--- config.mk ---
export PLATFORM = ihp-sg13g2
export DESIGN_NAME = key_note_scheduler
export DESIGN_NICKNAME = d
export VERILOG_FILES = /design/src/rtl/key_note_scheduler.sv
export SDC_FILE = /design/constraint.sdc
export NUM_CORES = 1
export LEC_CHECK = 0
export BUFFER_PORTS_ARGS = -buffer_cell sg13g2_buf_2
export CAP_MARGIN = 20
export CORE_AREA = 20 20 123 126
export CTS_CLUSTER_DIAMETER = 200
export DETAILED_ROUTE_END_ITERATION = 8
export DIE_AREA = 0 0 143 146
export GPL_TIMING_DRIVEN = 1
export SYNTH_ARGS = -nofsm -noshare
export SYNTH_HDL_FRONTEND = slang
export SYNTH_SLANG_ARGS = --single-unit
--- constraint.sdc ---
create_clock -name clk -period 1.8 [get_ports clk]
set_clock_uncertainty 0.15 [all_clocks]
set_input_delay 0.18 -clock clk [delete_from_list [all_inputs] [get_ports clk]]
set_output_delay 0.18 -clock clk [all_outputs]
set_load 0.01 [all_outputs]
--- src/rtl/key_note_scheduler.sv ---
// PS/2 set-2 scan-code decoder feeding a last-note-priority key stack that drives
// the tone generator's period word, note gate and retrigger pulse.
//
// state    | meaning
// S_IDLE   | waiting for a fresh sequence; plain bytes are make codes
// S_BRK    | 0xF0 seen; next byte is a break code
// S_EXT    | 0xE0 seen; extended make, ignored
// S_EXTBRK | 0xE0 0xF0 seen; extended break, ignored
module key_note_scheduler #(
    parameter int DEPTH   = 4,
    parameter int VALUE_W = 10
) (
    input  logic               clk,
    input  logic               rst,
    input  logic [7:0]         code,
    input  logic               code_valid,
    input  logic [1:0]         octave,
    output logic [VALUE_W-1:0] value,
    output logic               note_on,
    output logic               retrig,
    output logic [3:0]         held_cnt
);

    typedef enum logic [1:0] {S_IDLE, S_BRK, S_EXT, S_EXTBRK} state_t;

    state_t             state, state_n;
    logic               make_ev, brk_ev;
    logic               key_ok;
    logic [2:0]         key_idx;
    logic [2:0]         stk   [DEPTH];
    logic [2:0]         stk_n [DEPTH];
    logic [3:0]         cnt, cnt_n;
    logic               hit;
    int                 hit_pos;
    logic [2:0]         top_idx;
    logic               note_n;
    logic [VALUE_W-1:0] value_n;

    function automatic logic [VALUE_W-1:0] base_of(input logic [2:0] idx);
        case (idx)
            3'd0:    base_of = VALUE_W'(373);
            3'd1:    base_of = VALUE_W'(333);
            3'd2:    base_of = VALUE_W'(296);
            3'd3:    base_of = VALUE_W'(280);
            3'd4:    base_of = VALUE_W'(249);
            3'd5:    base_of = VALUE_W'(222);
            3'd6:    base_of = VALUE_W'(198);
            default: base_of = VALUE_W'(187);
        endcase
    endfunction

    // Keys are stored as a 3-bit map index rather than the raw scan code.
    always_comb begin
        key_ok  = 1'b1;
        key_idx = 3'd0;
        case (code)
            8'h1C:   key_idx = 3'd0;
            8'h1B:   key_idx = 3'd1;
            8'h23:   key_idx = 3'd2;
            8'h2B:   key_idx = 3'd3;
            8'h34:   key_idx = 3'd4;
            8'h33:   key_idx = 3'd5;
            8'h3B:   key_idx = 3'd6;
            8'h42:   key_idx = 3'd7;
            default: key_ok  = 1'b0;
        endcase
    end

    always_comb begin
        state_n = state;
        make_ev = 1'b0;
        brk_ev  = 1'b0;
        if (code_valid) begin
            case (state)
                S_IDLE: begin
                    if (code == 8'hF0)      state_n = S_BRK;
                    else if (code == 8'hE0) state_n = S_EXT;
                    else                    make_ev = key_ok;
                end
                S_BRK: begin
                    brk_ev  = key_ok;
                    state_n = S_IDLE;
                end
                S_EXT:   state_n = (code == 8'hF0) ? S_EXTBRK : S_IDLE;
                default: state_n = S_IDLE;
            endcase
        end
    end

    // Index 0 is the oldest entry; the newest held key sits at cnt-1.
    always_comb begin
        hit     = 1'b0;
        hit_pos = 0;
        for (int i = 0; i < DEPTH; i++) begin
            if (!hit && i < int'(cnt) && stk[i] == key_idx) begin
                hit     = 1'b1;
                hit_pos = i;
            end
        end

        stk_n = stk;
        cnt_n = cnt;
        if (make_ev && !hit) begin
            if (int'(cnt) < DEPTH) begin
                for (int i = 0; i < DEPTH; i++)
                    if (i == int'(cnt)) stk_n[i] = key_idx;
                cnt_n = cnt + 4'd1;
            end else begin
                for (int i = 0; i < DEPTH - 1; i++)
                    stk_n[i] = stk[i+1];
                stk_n[DEPTH-1] = key_idx;
            end
        end else if (brk_ev && hit) begin
            for (int i = 0; i < DEPTH - 1; i++)
                if (i >= hit_pos) stk_n[i] = stk[i+1];
            cnt_n = cnt - 4'd1;
        end
    end

    always_comb begin
        top_idx = 3'd0;
        for (int i = 0; i < DEPTH; i++)
            if (i == int'(cnt) - 1) top_idx = stk[i];
        note_n  = (cnt != 4'd0);
        value_n = base_of(top_idx) >> octave;
    end

    always_ff @(posedge clk or negedge rst) begin
        if (!rst) begin
            state   <= S_IDLE;
            cnt     <= 4'd0;
            for (int i = 0; i < DEPTH; i++) stk[i] <= 3'd0;
            value   <= '0;
            note_on <= 1'b0;
            retrig  <= 1'b0;
        end else begin
            state   <= state_n;
            cnt     <= cnt_n;
            stk     <= stk_n;
            note_on <= note_n;
            // Value freezes while no key is held so the generator sees no glitch.
            if (note_n) value <= value_n;
            retrig  <= note_n && (!note_on || value_n != value);
        end
    end

    assign held_cnt = cnt;

endmodule

-- Word-level counts from Yosys, hierarchy flattened
Index checks and enable logic that the tools add are counted.
- register bits after elaboration: 30
- bits of input ports: 13
- output and inout bits: 16
- add/sub/neg operators: 3
- order comparisons: 8
- equality and inequality tests: 35
- shift-type cells: 1
- muxes and demuxes: 37
- reductions and logical operators: 32
- operators by type and width (operator ; number):
    two-way mux 32 bit ; 2
    case mux 9 bit (7 select lines) ; 1
    == test 8 x 6 -> 1 bit (second input constant) ; 5
    two-way mux 3 bit ; 11
    >= comparator 1 x 32 -> 1 bit (first input constant) ; 1
    >= comparator 2 x 32 -> 1 bit (first input constant) ; 1
    >= comparator 3 x 32 -> 1 bit (first input constant) ; 1
    zero test 32 bit ; 1
    case mux 3 bit (7 select lines) ; 1
    two-way mux 9 bit ; 2
    == test 8 x 5 -> 1 bit (second input constant) ; 2
    == test 8 bit (second input constant) ; 2
    == test 3 bit ; 4
    two-way mux 1 bit ; 12
    two-way mux 12 bit ; 1
    two-way mux 4 bit ; 3
    == test 3 x 5 -> 1 bit (first input constant) ; 2
    logical AND 1 bit ; 10
    != test 10 bit ; 1
    right shift 10 x 2 -> 10 bit ; 1
    == test 3 bit (second input constant) ; 3
    != test 3 x 2 -> 1 bit (second input constant) ; 3
    AND reduction 3 bit ; 3
    == test 3 x 4 -> 1 bit (first input constant) ; 2
    other kinds (26) ; 41

-- Longest topological paths before layout
Gate-level depths: netlist (run 1).
- depth in word-level cells: 21
- gate-level depth with buffers: 13

-- Worst setup path after synthesis (run 1)
Ideal clock, no wire load.
- path type: input -> register
- start point: input code[5]
- end point: register stk[7] in the netlist's numbering
- data arrival time: 1.605 ns
- path slack: -0.077 ns
- cell stages on the path: 11
- path buffers: 2
- cell sequence: buf_4 or2_1 nor4_2 a21o_1 buf_8 xor2_1 nor4_2 or3_2 nor4_1 o21ai_1 mux2_1
- word-level cells in the longest chain between the ends: 21
- elaborated cells on any way between the ends: 51
- classes of those cells: order compare (1); eq/ne (15); mux (18); reduce/logical (17)
- ends and longest elaborated chain (what ; RTL line ; text):
    start: declaration ; 15 ; input logic [7:0] code,
    parallel branches: the longest is 21 deep, another holds == test 8 x 7 -> 1 bit ; n/a ;
    end signal: assignment ; 139 ; stk <= stk_n;
    end: declaration ; 30 ; logic [2:0] stk [DEPTH];
Several ways; the timed one is not identified. The select of a mux whose other input is x is not followed.
A chain may end at the register's enable or synchronous reset.

-- Final worst setup path (run 1)
- start point: register cnt[1], in the netlist held_cnt[1]
- end point: register retrig
- word-level cells in the longest chain between the ends: 12
- elaborated cells on any way between the ends: 22
- classes of those cells: add/sub (1); eq/ne (10); shift (1); mux (5); reduce/logical (5)
- ends and longest elaborated chain (what ; RTL line ; text):
    start: declaration ; 32 ; logic [3:0] cnt, cnt_n;
    start signal: assignment ; 138 ; cnt <= cnt_n;
    subtractor 4 x 1 -> 5 bit ; 123 ; if (i == int'(cnt) - 1) top_idx = stk[i];
    zero test 32 bit ; 123 ;
    two-way mux 3 bit (4 in a row) ; 123 ;
    == test 3 bit (tied with other cells) ; 40 ; case (idx)
    case mux 9 bit (7 select lines) ; 40 ;
    right shift 10 x 2 -> 10 bit ; 125 ; value_n = base_of(top_idx) >> octave;
    != test 10 bit ; 143 ; retrig <= note_n && (!note_on || value_n != value);
    logical OR 1 bit ; 143 ;
    logical AND 1 bit (*) ; 143 ;
    end signal: assignment ; 143 ;
    end: declaration ; 20 ; output logic retrig,
Mark *: on every way between the ends. The rest lies on a longest branch, timed or not.

==> qor.yml, run 1 <==
syn_inst: 340
grt-ovfl-total: 0
hold_class: "in2async"
combPwrFrac_pct: 11.6
initial_core_util_pct: 44.05
gp_congestion: 0.5071
violations: "negative setup slack"
timing.final.crit_period_ns: 1.917
cts_buffer_depth: 2
drive_gt1_share_pct: 18.53
syn_nets: 353
outcome: "finished, violations left"
h-tree-depth: 3
wl_metal4_um: 712
yosys_warnings: 1
nets: 514
die_x_um: 143
power.density_mw_per_mm2: 222.5
critPathSlowestCell: "dfrbpq_2"
die_h_um: 146
grt_pass1_vias: 2767
path_cells: "buf_8 -> nand3b_1 -> a21o_1 -> o21ai_1 -> buf_2 -> buf_8 -> nand2_2 -> buf_2 -> a21oi_2 -> nor2_1 -> a221oi_1 -> and4_1 -> a21oi_2"
max_freq_mhz: 521.6
synth_top_area_share_pct: 30.77
cts_tree: "built"
power_mw: 1.377
cts_root_buf: "buf_4"
clock_latency_ns: 0.21
worstPathRequired_ns: 1.75
via_count: 2939
drtPass1Iterations: 4
hpwl_um: 8357
grt_pass1_wl_um: 16490
cp-end-kind: "register"
worstPathArrival_ns: 1.86
wl_um: 10680
slowest_delay_ns: 0.24
drc: 0
switching_power_mw: 0.2503
intPower_mw: 1.126
yosysTopAreaCell: "dfrbpq_1"
post-route-util_pct: 59.00
syn_avg_cell_area_um2: 13.58
pwr-share-clk_pct: 25.2
ys_ff_latch: 29
peakVddDrop_v: 0.002964
slew_headroom_pct: 89.81
row_count: 27
antenna_found_initial: 0
finalHoldViolations: 0
yosysSeqAreaShare_pct: 30.77
cts_made_buffers: 9
wl_metal3_um: 4117
rsz0062_at_grt: "true"
coreArea_mm2: 0.01048
crit_fanout: 8
maxCapViolCount: 0
n_tap_cell: 0
place_ws_ns: -0.2319
post-route-cell-area_mm2: 0.006185
rrSetupSlack_ns: -0.12
grt_use_total_pct: 6.930
cts.sinks: 29
die_area_mm2: 0.02088
wl_metal2_um: 5846
placed_area_mm2: 0.005641
synth_commonest_cells: "a21oi_1, o21ai_1, dfrbpq_1, nor2_1, nand2_1"
clkTransAtPathRegs_ns: 0.04
cp-start-kind: "register"
grt_max_degree: 9
drt_iter0_markers: 135
period_share_pct: 106.5
yosys_most_used_dff: "dfrbpq_1"
synth_most_common_cell: "a21oi_1"
netlist_area_mm2: 0.004618
wl_per_cell_um: 21.27
ioPinCount: 29
ys_top_cells_by_area: "dfrbpq_1, a21oi_1, xnor2_1"
seqPwrFrac_pct: 63.2
finalSetupViolations: 4
io_buffers: 27
antennaDiodeCount: 0
area_growth_pct: 33.95
ant_nets: 0
path_class: "reg2reg"
drv_fanout: 0
ys_types: 36
tightest_slew_ns: 0.2555
maxSlewViolCount: 0
worst_slack_ns: -0.1170
drt-vias-per-instance: 5.855
switching_share_pct: 18.18
whs_ns: 0.04131
power_leakage_nw: 303.0
## registers in the layout (all words and copies together), names as in the netlist
name and count:
stk 12, state 2, held_cnt 4, value 9
retrig 1, note_on 1
## worst paths after layout
kind                                             end  depth (start not counted)                    start
worst max-delay path                retrig$_DFF_PN0_                         13  held_cnt[1]$_DFFE_PN0P_
worst min-delay path             stk[10]$_DFFE_PN0P_                          1                      rst
worst max register to register      retrig$_DFF_PN0_                         13  held_cnt[1]$_DFFE_PN0P_
worst min register to register  state[1]$_DFFE_PN0P_                          2     state[1]$_DFFE_PN0P_
max in group asynchronous       value[0]$_DFFE_PN0P_                          3                      rst
min in group clk                state[1]$_DFFE_PN0P_                          4                  code[5]
## cell usage in the layout, fill, tap and decap left out, drive strengths merged
cell type / n
or4: 2
dlygate4sd3: 1
tielo: 1
a21oi: 42
or3: 4
and2: 8
or2: 8
and3: 3
xor2: 3
a21o: 10
inv: 20
a221oi: 4
a22oi: 7
nand3b: 10
o21ai: 30
nand2: 23
nand2b: 11
mux2: 14
xnor2: 21
nand3: 8
nor3: 9
and4: 2
nand4: 4
nor2b: 6
dfrbpq: 29
buf: 181
nor2: 29
nor4: 12
## cell type report
cell class | count | area [µm²]
sequential | 29 | 1426
multi-input combinational | 270 | 2972
timing repair buffer | 173 | 1540
clock buffer | 9 | 130.6
tie | 1 | 7.258
fill | 593 | 4298
inverter | 17 | 92.53
clock inverter | 3 | 16.33
## critical path, delay by kind of cell, from the launching register on
family	cells	cell delay, ns
flip-flops	1	0.24
AND/OR/NAND/NOR	4	0.51
AO/OA/AOI/OAI	5	0.48
buffers and inverters	4	0.42
## power groups by stage
stage	clock, mW	sequential, mW	combinational [mW]
after CTS	0.353	0.870	0.146
after detailed placement	0	0.878	0.140
after global routing	0.385	0.871	0.175
after floorplan	0	0.878	0.0790
after global placement	0	0.878	0.138
final	0.347	0.870	0.159
## logic make-up (layout without fill, tap and decap cells)
| group | after synthesis | in the layout | synth area share, % |
|---|---|---|---|
| flops | 29 | 29 | 30.77 |
| buf+inv | 40 | 202 | 6.523 |
| xor+xnor | 24 | 24 | 7.545 |
| mux | 14 | 14 | 5.501 |
| simple gates | 139 | 139 | 29.35 |
| compound gates | 93 | 93 | 20.15 |
| other cells | 1 | 1 | 0.1572 |
## per-stage QoR
step / instances / TNS [ns]
floorplan: 340 / -0.3505
global placement: 468 / -2.422
detailed placement: 468 / -3.244
CTS: 490 / -0.03643
global route: 502 / -1.002
finish: 502 / -0.2092
## routing by layer
metal	part of all wire (%)	track usage [%]	vias to the layer above
Metal3	39	10.01	105
Metal2	55	18.01	1293
Metal4	6.7	0.5900	0
Metal1	-	-	1541
Metal5	0	0	-
## what timing repair did
action,4_1_cts,5_1_grt
endpoints found under the hold margin,2,0
resized for setup,11,24
endpoints found under the setup margin,9,23
pin swaps,10,14
hold buffers,1,0
setup buffers,9,13
No activity file was read; power rests on OpenSTA's default activity.
==> inputs of run 2 (changes only) <==
REMOVE_ABC_BUFFERS = 1   (was default)
==> qor.yml, run 2 (synthesis gave the netlist of run 1 again) <==
outcome: "finished, violations left"
violations: "negative setup slack"
seqPwrFrac_pct: 63.1  # about the same
worstPathArrival_ns: 1.78  # -0.08 ns
largest_reg_flops: 12  # unchanged
switching_power_mw: 0.2544  # +1.7%
use_metal3_pct: 10.72  # +0.71 points
wl_um: 10710  # +0.29%
tightest_slew_ns: 0.2323  # -0.02322 ns
drt_iter0_markers: 163  # +21%
maxSlewViolCount: 0  # unchanged
grt_pass1_vias: 2895  # +4.6%
grt_use_total_pct: 7.061  # +0.13 points
via_count: 2987  # +1.6%
fin_setup_tns_ns: -0.03395  # +0.1752 ns
switching_share_pct: 18.47  # +0.29 points
wl_per_cell_um: 21.24  # -0.11%
period_share_pct: 101.9  # -4.6 points
initial_core_util_pct: 44.05  # unchanged
worstPathRequired_ns: 1.75  # about the same
crit_fanout: 8  # unchanged
antenna_found_initial: 0  # unchanged
row_count: 27  # unchanged
ioPinCount: 29  # unchanged
cts_tree: "built"
regArea_mm2: 0.001426  # unchanged
drive_gt1_share_pct: 20.24  # +1.7 points
hpwl_um: 8427  # +0.84%
grt-ovfl-total: 0  # unchanged
multiInputGateArea_mm2: 0.002976  # +0.12%
finalSetupViolations: 1  # -3
nets: 516  # +0.39%
final_common_cell: "buf_1"
largest-register: "stk"
cts_made_buffers: 9  # unchanged
coreArea_mm2: 0.01048  # unchanged
nFillCells: 602  # +1.5%
h-tree-depth: 3  # unchanged
cts_buffer_depth: 2  # unchanged
wl_metal3_um: 4387  # +6.6%
cp-start-kind: "register"
layout_common_cells: "buf_1, buf_2, a21oi_1"
top_usage_layer: "Metal2"
drc: 0  # unchanged
post-route-util_pct: 59.48  # +0.48 points
die_x_um: 143  # unchanged
cp-end-kind: "register"
antennaDiodeCount: 0  # unchanged
grt_max_degree: 9  # unchanged
wl_metal2_um: 5671  # -3.0%
clkTransAtPathRegs_ns: 0.04  # about the same
metal4_usage_pct: 0.02185  # -0.57 points
combPwrFrac_pct: 11.3  # -0.3 points
max_freq_mhz: 545.3  # +4.5%
drtPass1Iterations: 4  # unchanged
drv_fanout: 0  # unchanged
pwr-share-clk_pct: 25.6  # +0.4 points
n_tap_cell: 0  # unchanged
maxCapViolCount: 0  # unchanged
grt_pass1_wl_um: 16940  # +2.7%
rsz0062_at_grt: "true"
clock_latency_ns: 0.22  # about the same
drt-vias-per-instance: 5.927  # +1.2%
cts.sinks: 29  # unchanged
ant_nets: 0  # unchanged
intPower_mw: 1.123  # -0.27%
timing.final.crit_period_ns: 1.834  # -0.08307 ns
peakVddDrop_v: 0.002170  # -27%
finalHoldViolations: 0  # unchanged
path_class: "reg2reg"
hold_class: "in2async"
wl_metal4_um: 648  # -9.0%
die_area_mm2: 0.02088  # unchanged
io_buffers: 27  # unchanged
power_leakage_nw: 298.7  # -1.4%
die_h_um: 146  # unchanged
gp_congestion: 0.5185  # +2.2%
grt_util_metal2_pct: 18.27  # +0.26 points
power.density_mw_per_mm2: 220.9  # -0.73%
area_growth_pct: 35.05
worst_slack_ns: -0.03395  # +0.08307 ns
cts_root_buf: "buf_4"
slew_headroom_pct: 90.74  # +0.93 points
-- run 2: changes by cell type in the layout (fill, tap and decap cells not counted), sizes merged --
| cell | before | now |
|---|---|---|
| buf | 181 | 183 |
-- run 2: critical path, stage by stage (launching register included) --
cell	delay [ns]
dfrbpq_2	0.22
buf_8	0.09
or2_1	0.09
a21o_1	0.08
o21ai_1	0.09
buf_8	0.12
buf_1	0.08
a21oi_1	0.08
a21oi_1	0.08
a221oi_1	0.21
xnor2_1	0.16
and4_1	0.21
a21oi_2	0.06
-- run 2: area by class of cell --
| class | count | area share (%) |
|---|---|---|
| inverters | 17 | 1.484 |
| clock buffers | 9 | 2.095 |
| tie cells | 1 | 0.1164 |
| multi-input cells | 270 | 47.72 |
| repair buffers | 175 | 25.46 |
| flip-flops and latches | 29 | 22.87 |
| clock inverters | 3 | 0.2619 |
-- run 2: final timing paths --
check / startpoint / slack, ns / endpoint / cells after the start
max: held_cnt[2]$_DFFE_PN0P_ / -0.03 / retrig$_DFF_PN0_ / 12
min: rst / 0.07 / stk[7]$_DFFE_PN0P_ / 1
max reg2reg: held_cnt[2]$_DFFE_PN0P_ / -0.03 / retrig$_DFF_PN0_ / 12
min reg2reg: state[1]$_DFFE_PN0P_ / 0.16 / state[1]$_DFFE_PN0P_ / 2
max in group asynchronous: rst / 1.01 / value[3]$_DFFE_PN0P_ / 3
min in group clk: code[1] / 0.12 / state[1]$_DFFE_PN0P_ / 5
-- run 2: power groups by stage --
stage          Clock [mW]  Sequential (mW)  Combinational, mW
5_1_grt             0.394            0.870              0.171
3_3_place_gp            0            0.877              0.137
2_1_floorplan           0            0.879             0.0640
3_5_place_dp            0            0.878              0.139
6_report            0.353            0.869              0.156
4_1_cts             0.361            0.869              0.145
-- run 2: metrics by stage --
step                instances  area [µm²]  power, mW  setup slack [ns]  hold slack, ns
detailed placement        472        5732      1.017           -0.2457          0.1590
floorplan                 317        4409     0.9429           -0.5864          0.1111
CTS                       493        6006      1.375          -0.04819         0.05640
finish                    504        6236      1.378          -0.03395         0.07193
global route              504        6236      1.435           -0.1428         0.04319
global placement          472        5732      1.014           -0.2011          0.1485
-- run 2: per-layer routing --
layer / part of all wire (%) / vias to the layer above
Metal5: 0 / -
Metal4: 6.1 / 0
Metal3: 41 / 106
Metal2: 53 / 1335
Metal1: - / 1546
-- run 2: repair_timing --
item                       CTS  global route
hold buffers                 1             0
gates cloned                 0             0
hold endpoints to repair     2             0
resized for setup           11            24
setup buffers                8            11
pin swaps                    9            23
setup endpoints to repair    6            20
==> inputs of run 3 (changes only) <==
CORE_AREA = 30 30 133 136   (was 20 20 123 126)
DIE_AREA = 0 0 163 166   (was 0 0 143 146)
==> qor.yml, run 3 (synthesis gave the netlist of run 1 again) <==
outcome: "finished, violations left"
violations: "negative setup slack"
area_growth_pct: 31.16
nets: 497  # -3.7%
drive_gt1_share_pct: 19.38  # -0.86 points
largest_reg_flops: 12  # unchanged
power_leakage_nw: 306.6  # +2.6%
dp_cells: 464  # -1.7%
rrSetupSlack_ns: -0.09  # -0.05 ns
period_share_pct: 104.9  # +3.0 points
critPathSlowestCell: "a221oi_1"
hold_class: "in2async"
final_cells: 485  # -3.8%
ant_nets: 0  # unchanged
cp-start-kind: "register"
finalHoldViolations: 0  # unchanged
cp-end-kind: "register"
die_x_um: 163  # +14%
grt_max_degree: 9  # unchanged
cts_tree: "built"
grt_pass1_wl_um: 17090  # +0.85%
timing.final.crit_period_ns: 1.888  # +0.05361 ns
combPwrFrac_pct: 10.7  # -0.6 points
clock_latency_ns: 0.22  # about the same
initial_core_util_pct: 44.05  # unchanged
drtPass1Iterations: 4  # unchanged
grt-ovfl-total: 0  # unchanged
io_buffers: 27  # unchanged
crit_fanout: 7  # -1
clkTransAtPathRegs_ns: 0.04  # about the same
path_delay_family: "simple AND/OR/NAND/NOR gates"
tightest_slew_ns: 0.2206  # -0.01164 ns
antennaDiodeCount: 0  # unchanged
die_area_mm2: 0.02706  # +30%
crit_buf_inv: 2  # -1
place_ws_ns: -0.1953  # +0.05039 ns
wl_per_cell_um: 22.68  # +6.8%
worstPathRequired_ns: 1.75  # about the same
intPower_mw: 1.114  # -0.78%
h-tree-depth: 3  # unchanged
cts_made_buffers: 9  # unchanged
gp_congestion: 0.5054  # -2.5%
switching_share_pct: 18.40  # -0.070 points
max_freq_mhz: 529.8  # -2.8%
seqPwrFrac_pct: 63.6  # +0.5 points
switching_power_mw: 0.2512  # -1.2%
row_count: 27  # unchanged
r2r-start: "held_cnt[1]$_DFFE_PN0P_"
via_count: 2935  # -1.7%
r2r_cells: 11  # -1
path_cells: "buf_8 -> mux2_1 -> and3_1 -> or2_2 -> nand2_2 -> buf_1 -> nand3b_1 -> a221oi_1 -> xnor2_1 -> and4_1 -> a21oi_1"
fin_setup_tns_ns: -0.08755  # -0.05361 ns
n_tap_cell: 0  # unchanged
whs_ns: 0.05498  # -0.01695 ns
largest-register: "stk"
path_class: "reg2reg"
rsz0062_at_grt: "true"
timing.rr.end: "retrig$_DFF_PN0_"
drt_iter0_markers: 187  # +15%
post-route-cell-area_mm2: 0.006056  # -2.9%
post-route-util_pct: 57.77  # -1.7 points
peakVddDrop_v: 0.003345  # +54%
grt_use_total_pct: 5.402  # -1.7 points
maxSlewViolCount: 0  # unchanged
worstPathArrival_ns: 1.84  # +0.06 ns
drv_fanout: 0  # unchanged
cts_root_buf: "buf_4"
finalSetupViolations: 1  # unchanged
coreArea_mm2: 0.01048  # unchanged
cts_buffer_depth: 2  # unchanged
hpwl_um: 8692  # +3.1%
cts.sinks: 29  # unchanged
slowest_delay_ns: 0.24  # +0.02 ns
placed_area_mm2: 0.005605  # -2.2%
antenna_found_initial: 0  # unchanged
ioPinCount: 29  # unchanged
final_common_cell: "buf_1"
drt-vias-per-instance: 6.052  # +2.1%
power.density_mw_per_mm2: 225.5  # +2.1%
wl_um: 11000  # +2.8%
worst_slack_ns: -0.08755  # -0.05361 ns
pwr-share-clk_pct: 25.6  # about the same
maxCapViolCount: 0  # unchanged
die_h_um: 166  # +14%
grt_pass1_vias: 2832  # -2.2%
layout_common_cells: "buf_1, buf_2, a21oi_1"
power_mw: 1.366  # -0.86%
drc: 0  # unchanged
slew_headroom_pct: 91.20  # +0.46 points
run 3: cell types whose count changed in the layout (fill, tap and decap cells not counted), moves of 3 or more:
| cell | before | now |
|---|---|---|
| buf_1 | 115 | 102 |
| buf_8 | 11 | 6 |
| buf_2 | 46 | 43 |
| nor2b_1 | 1 | 4 |
| nor2b_2 | 5 | 2 |
run 3: how the worst max path moves through the flow:
stage	startpoint	end	slack [ns]	cells after the start
after detailed placement	code[2]	stk[10]$_DFFE_PN0P_	-0.20	12
after CTS	held_cnt[1]$_DFFE_PN0P_	retrig$_DFF_PN0_	-0.06	11
after floorplan	held_cnt[0]$_DFFE_PN0P_	retrig$_DFF_PN0_	-0.59	9
final	held_cnt[1]$_DFFE_PN0P_	retrig$_DFF_PN0_	-0.09	11
after global placement	code[2]	stk[7]$_DFFE_PN0P_	-0.13	12
after global routing	held_cnt[1]$_DFFE_PN0P_	retrig$_DFF_PN0_	-0.24	11
run 3: timing repair:
action,CTS,global route
pin swaps,10,7
gates resized for setup,17,18
setup buffers,10,10
hold buffers,1,0
setup endpoints to repair,13,22
hold endpoints to repair,2,0
run 3: routing by layer:
metal / up-vias / track usage, % / wire (µm)
Metal1: 1504 / - / -
Metal3: 106 / 8.141 / 4486
Metal5: - / 0 / 12
Metal4: 2 / 0.2426 / 535
Metal2: 1323 / 13.80 / 5968
run 3: layout make-up:
| class | instances | area (µm²) |
|---|---|---|
| inverter | 17 | 94.35 |
| sequential | 29 | 1424 |
| multi-input combinational | 270 | 2976 |
| fill | 620 | 4427 |
| clock inverter | 3 | 16.33 |
| tie | 1 | 7.258 |
| timing repair buffer | 156 | 1408 |
| clock buffer | 9 | 130.6 |
run 3: power by group through the flow:
stage	clock network (mW)	registers, mW	logic [mW]
6_report	0.350	0.869	0.146
5_1_grt	0.391	0.870	0.162
4_1_cts	0.362	0.869	0.146
3_5_place_dp	0	0.877	0.139
3_3_place_gp	0	0.877	0.137
2_1_floorplan	0	0.879	0.0640
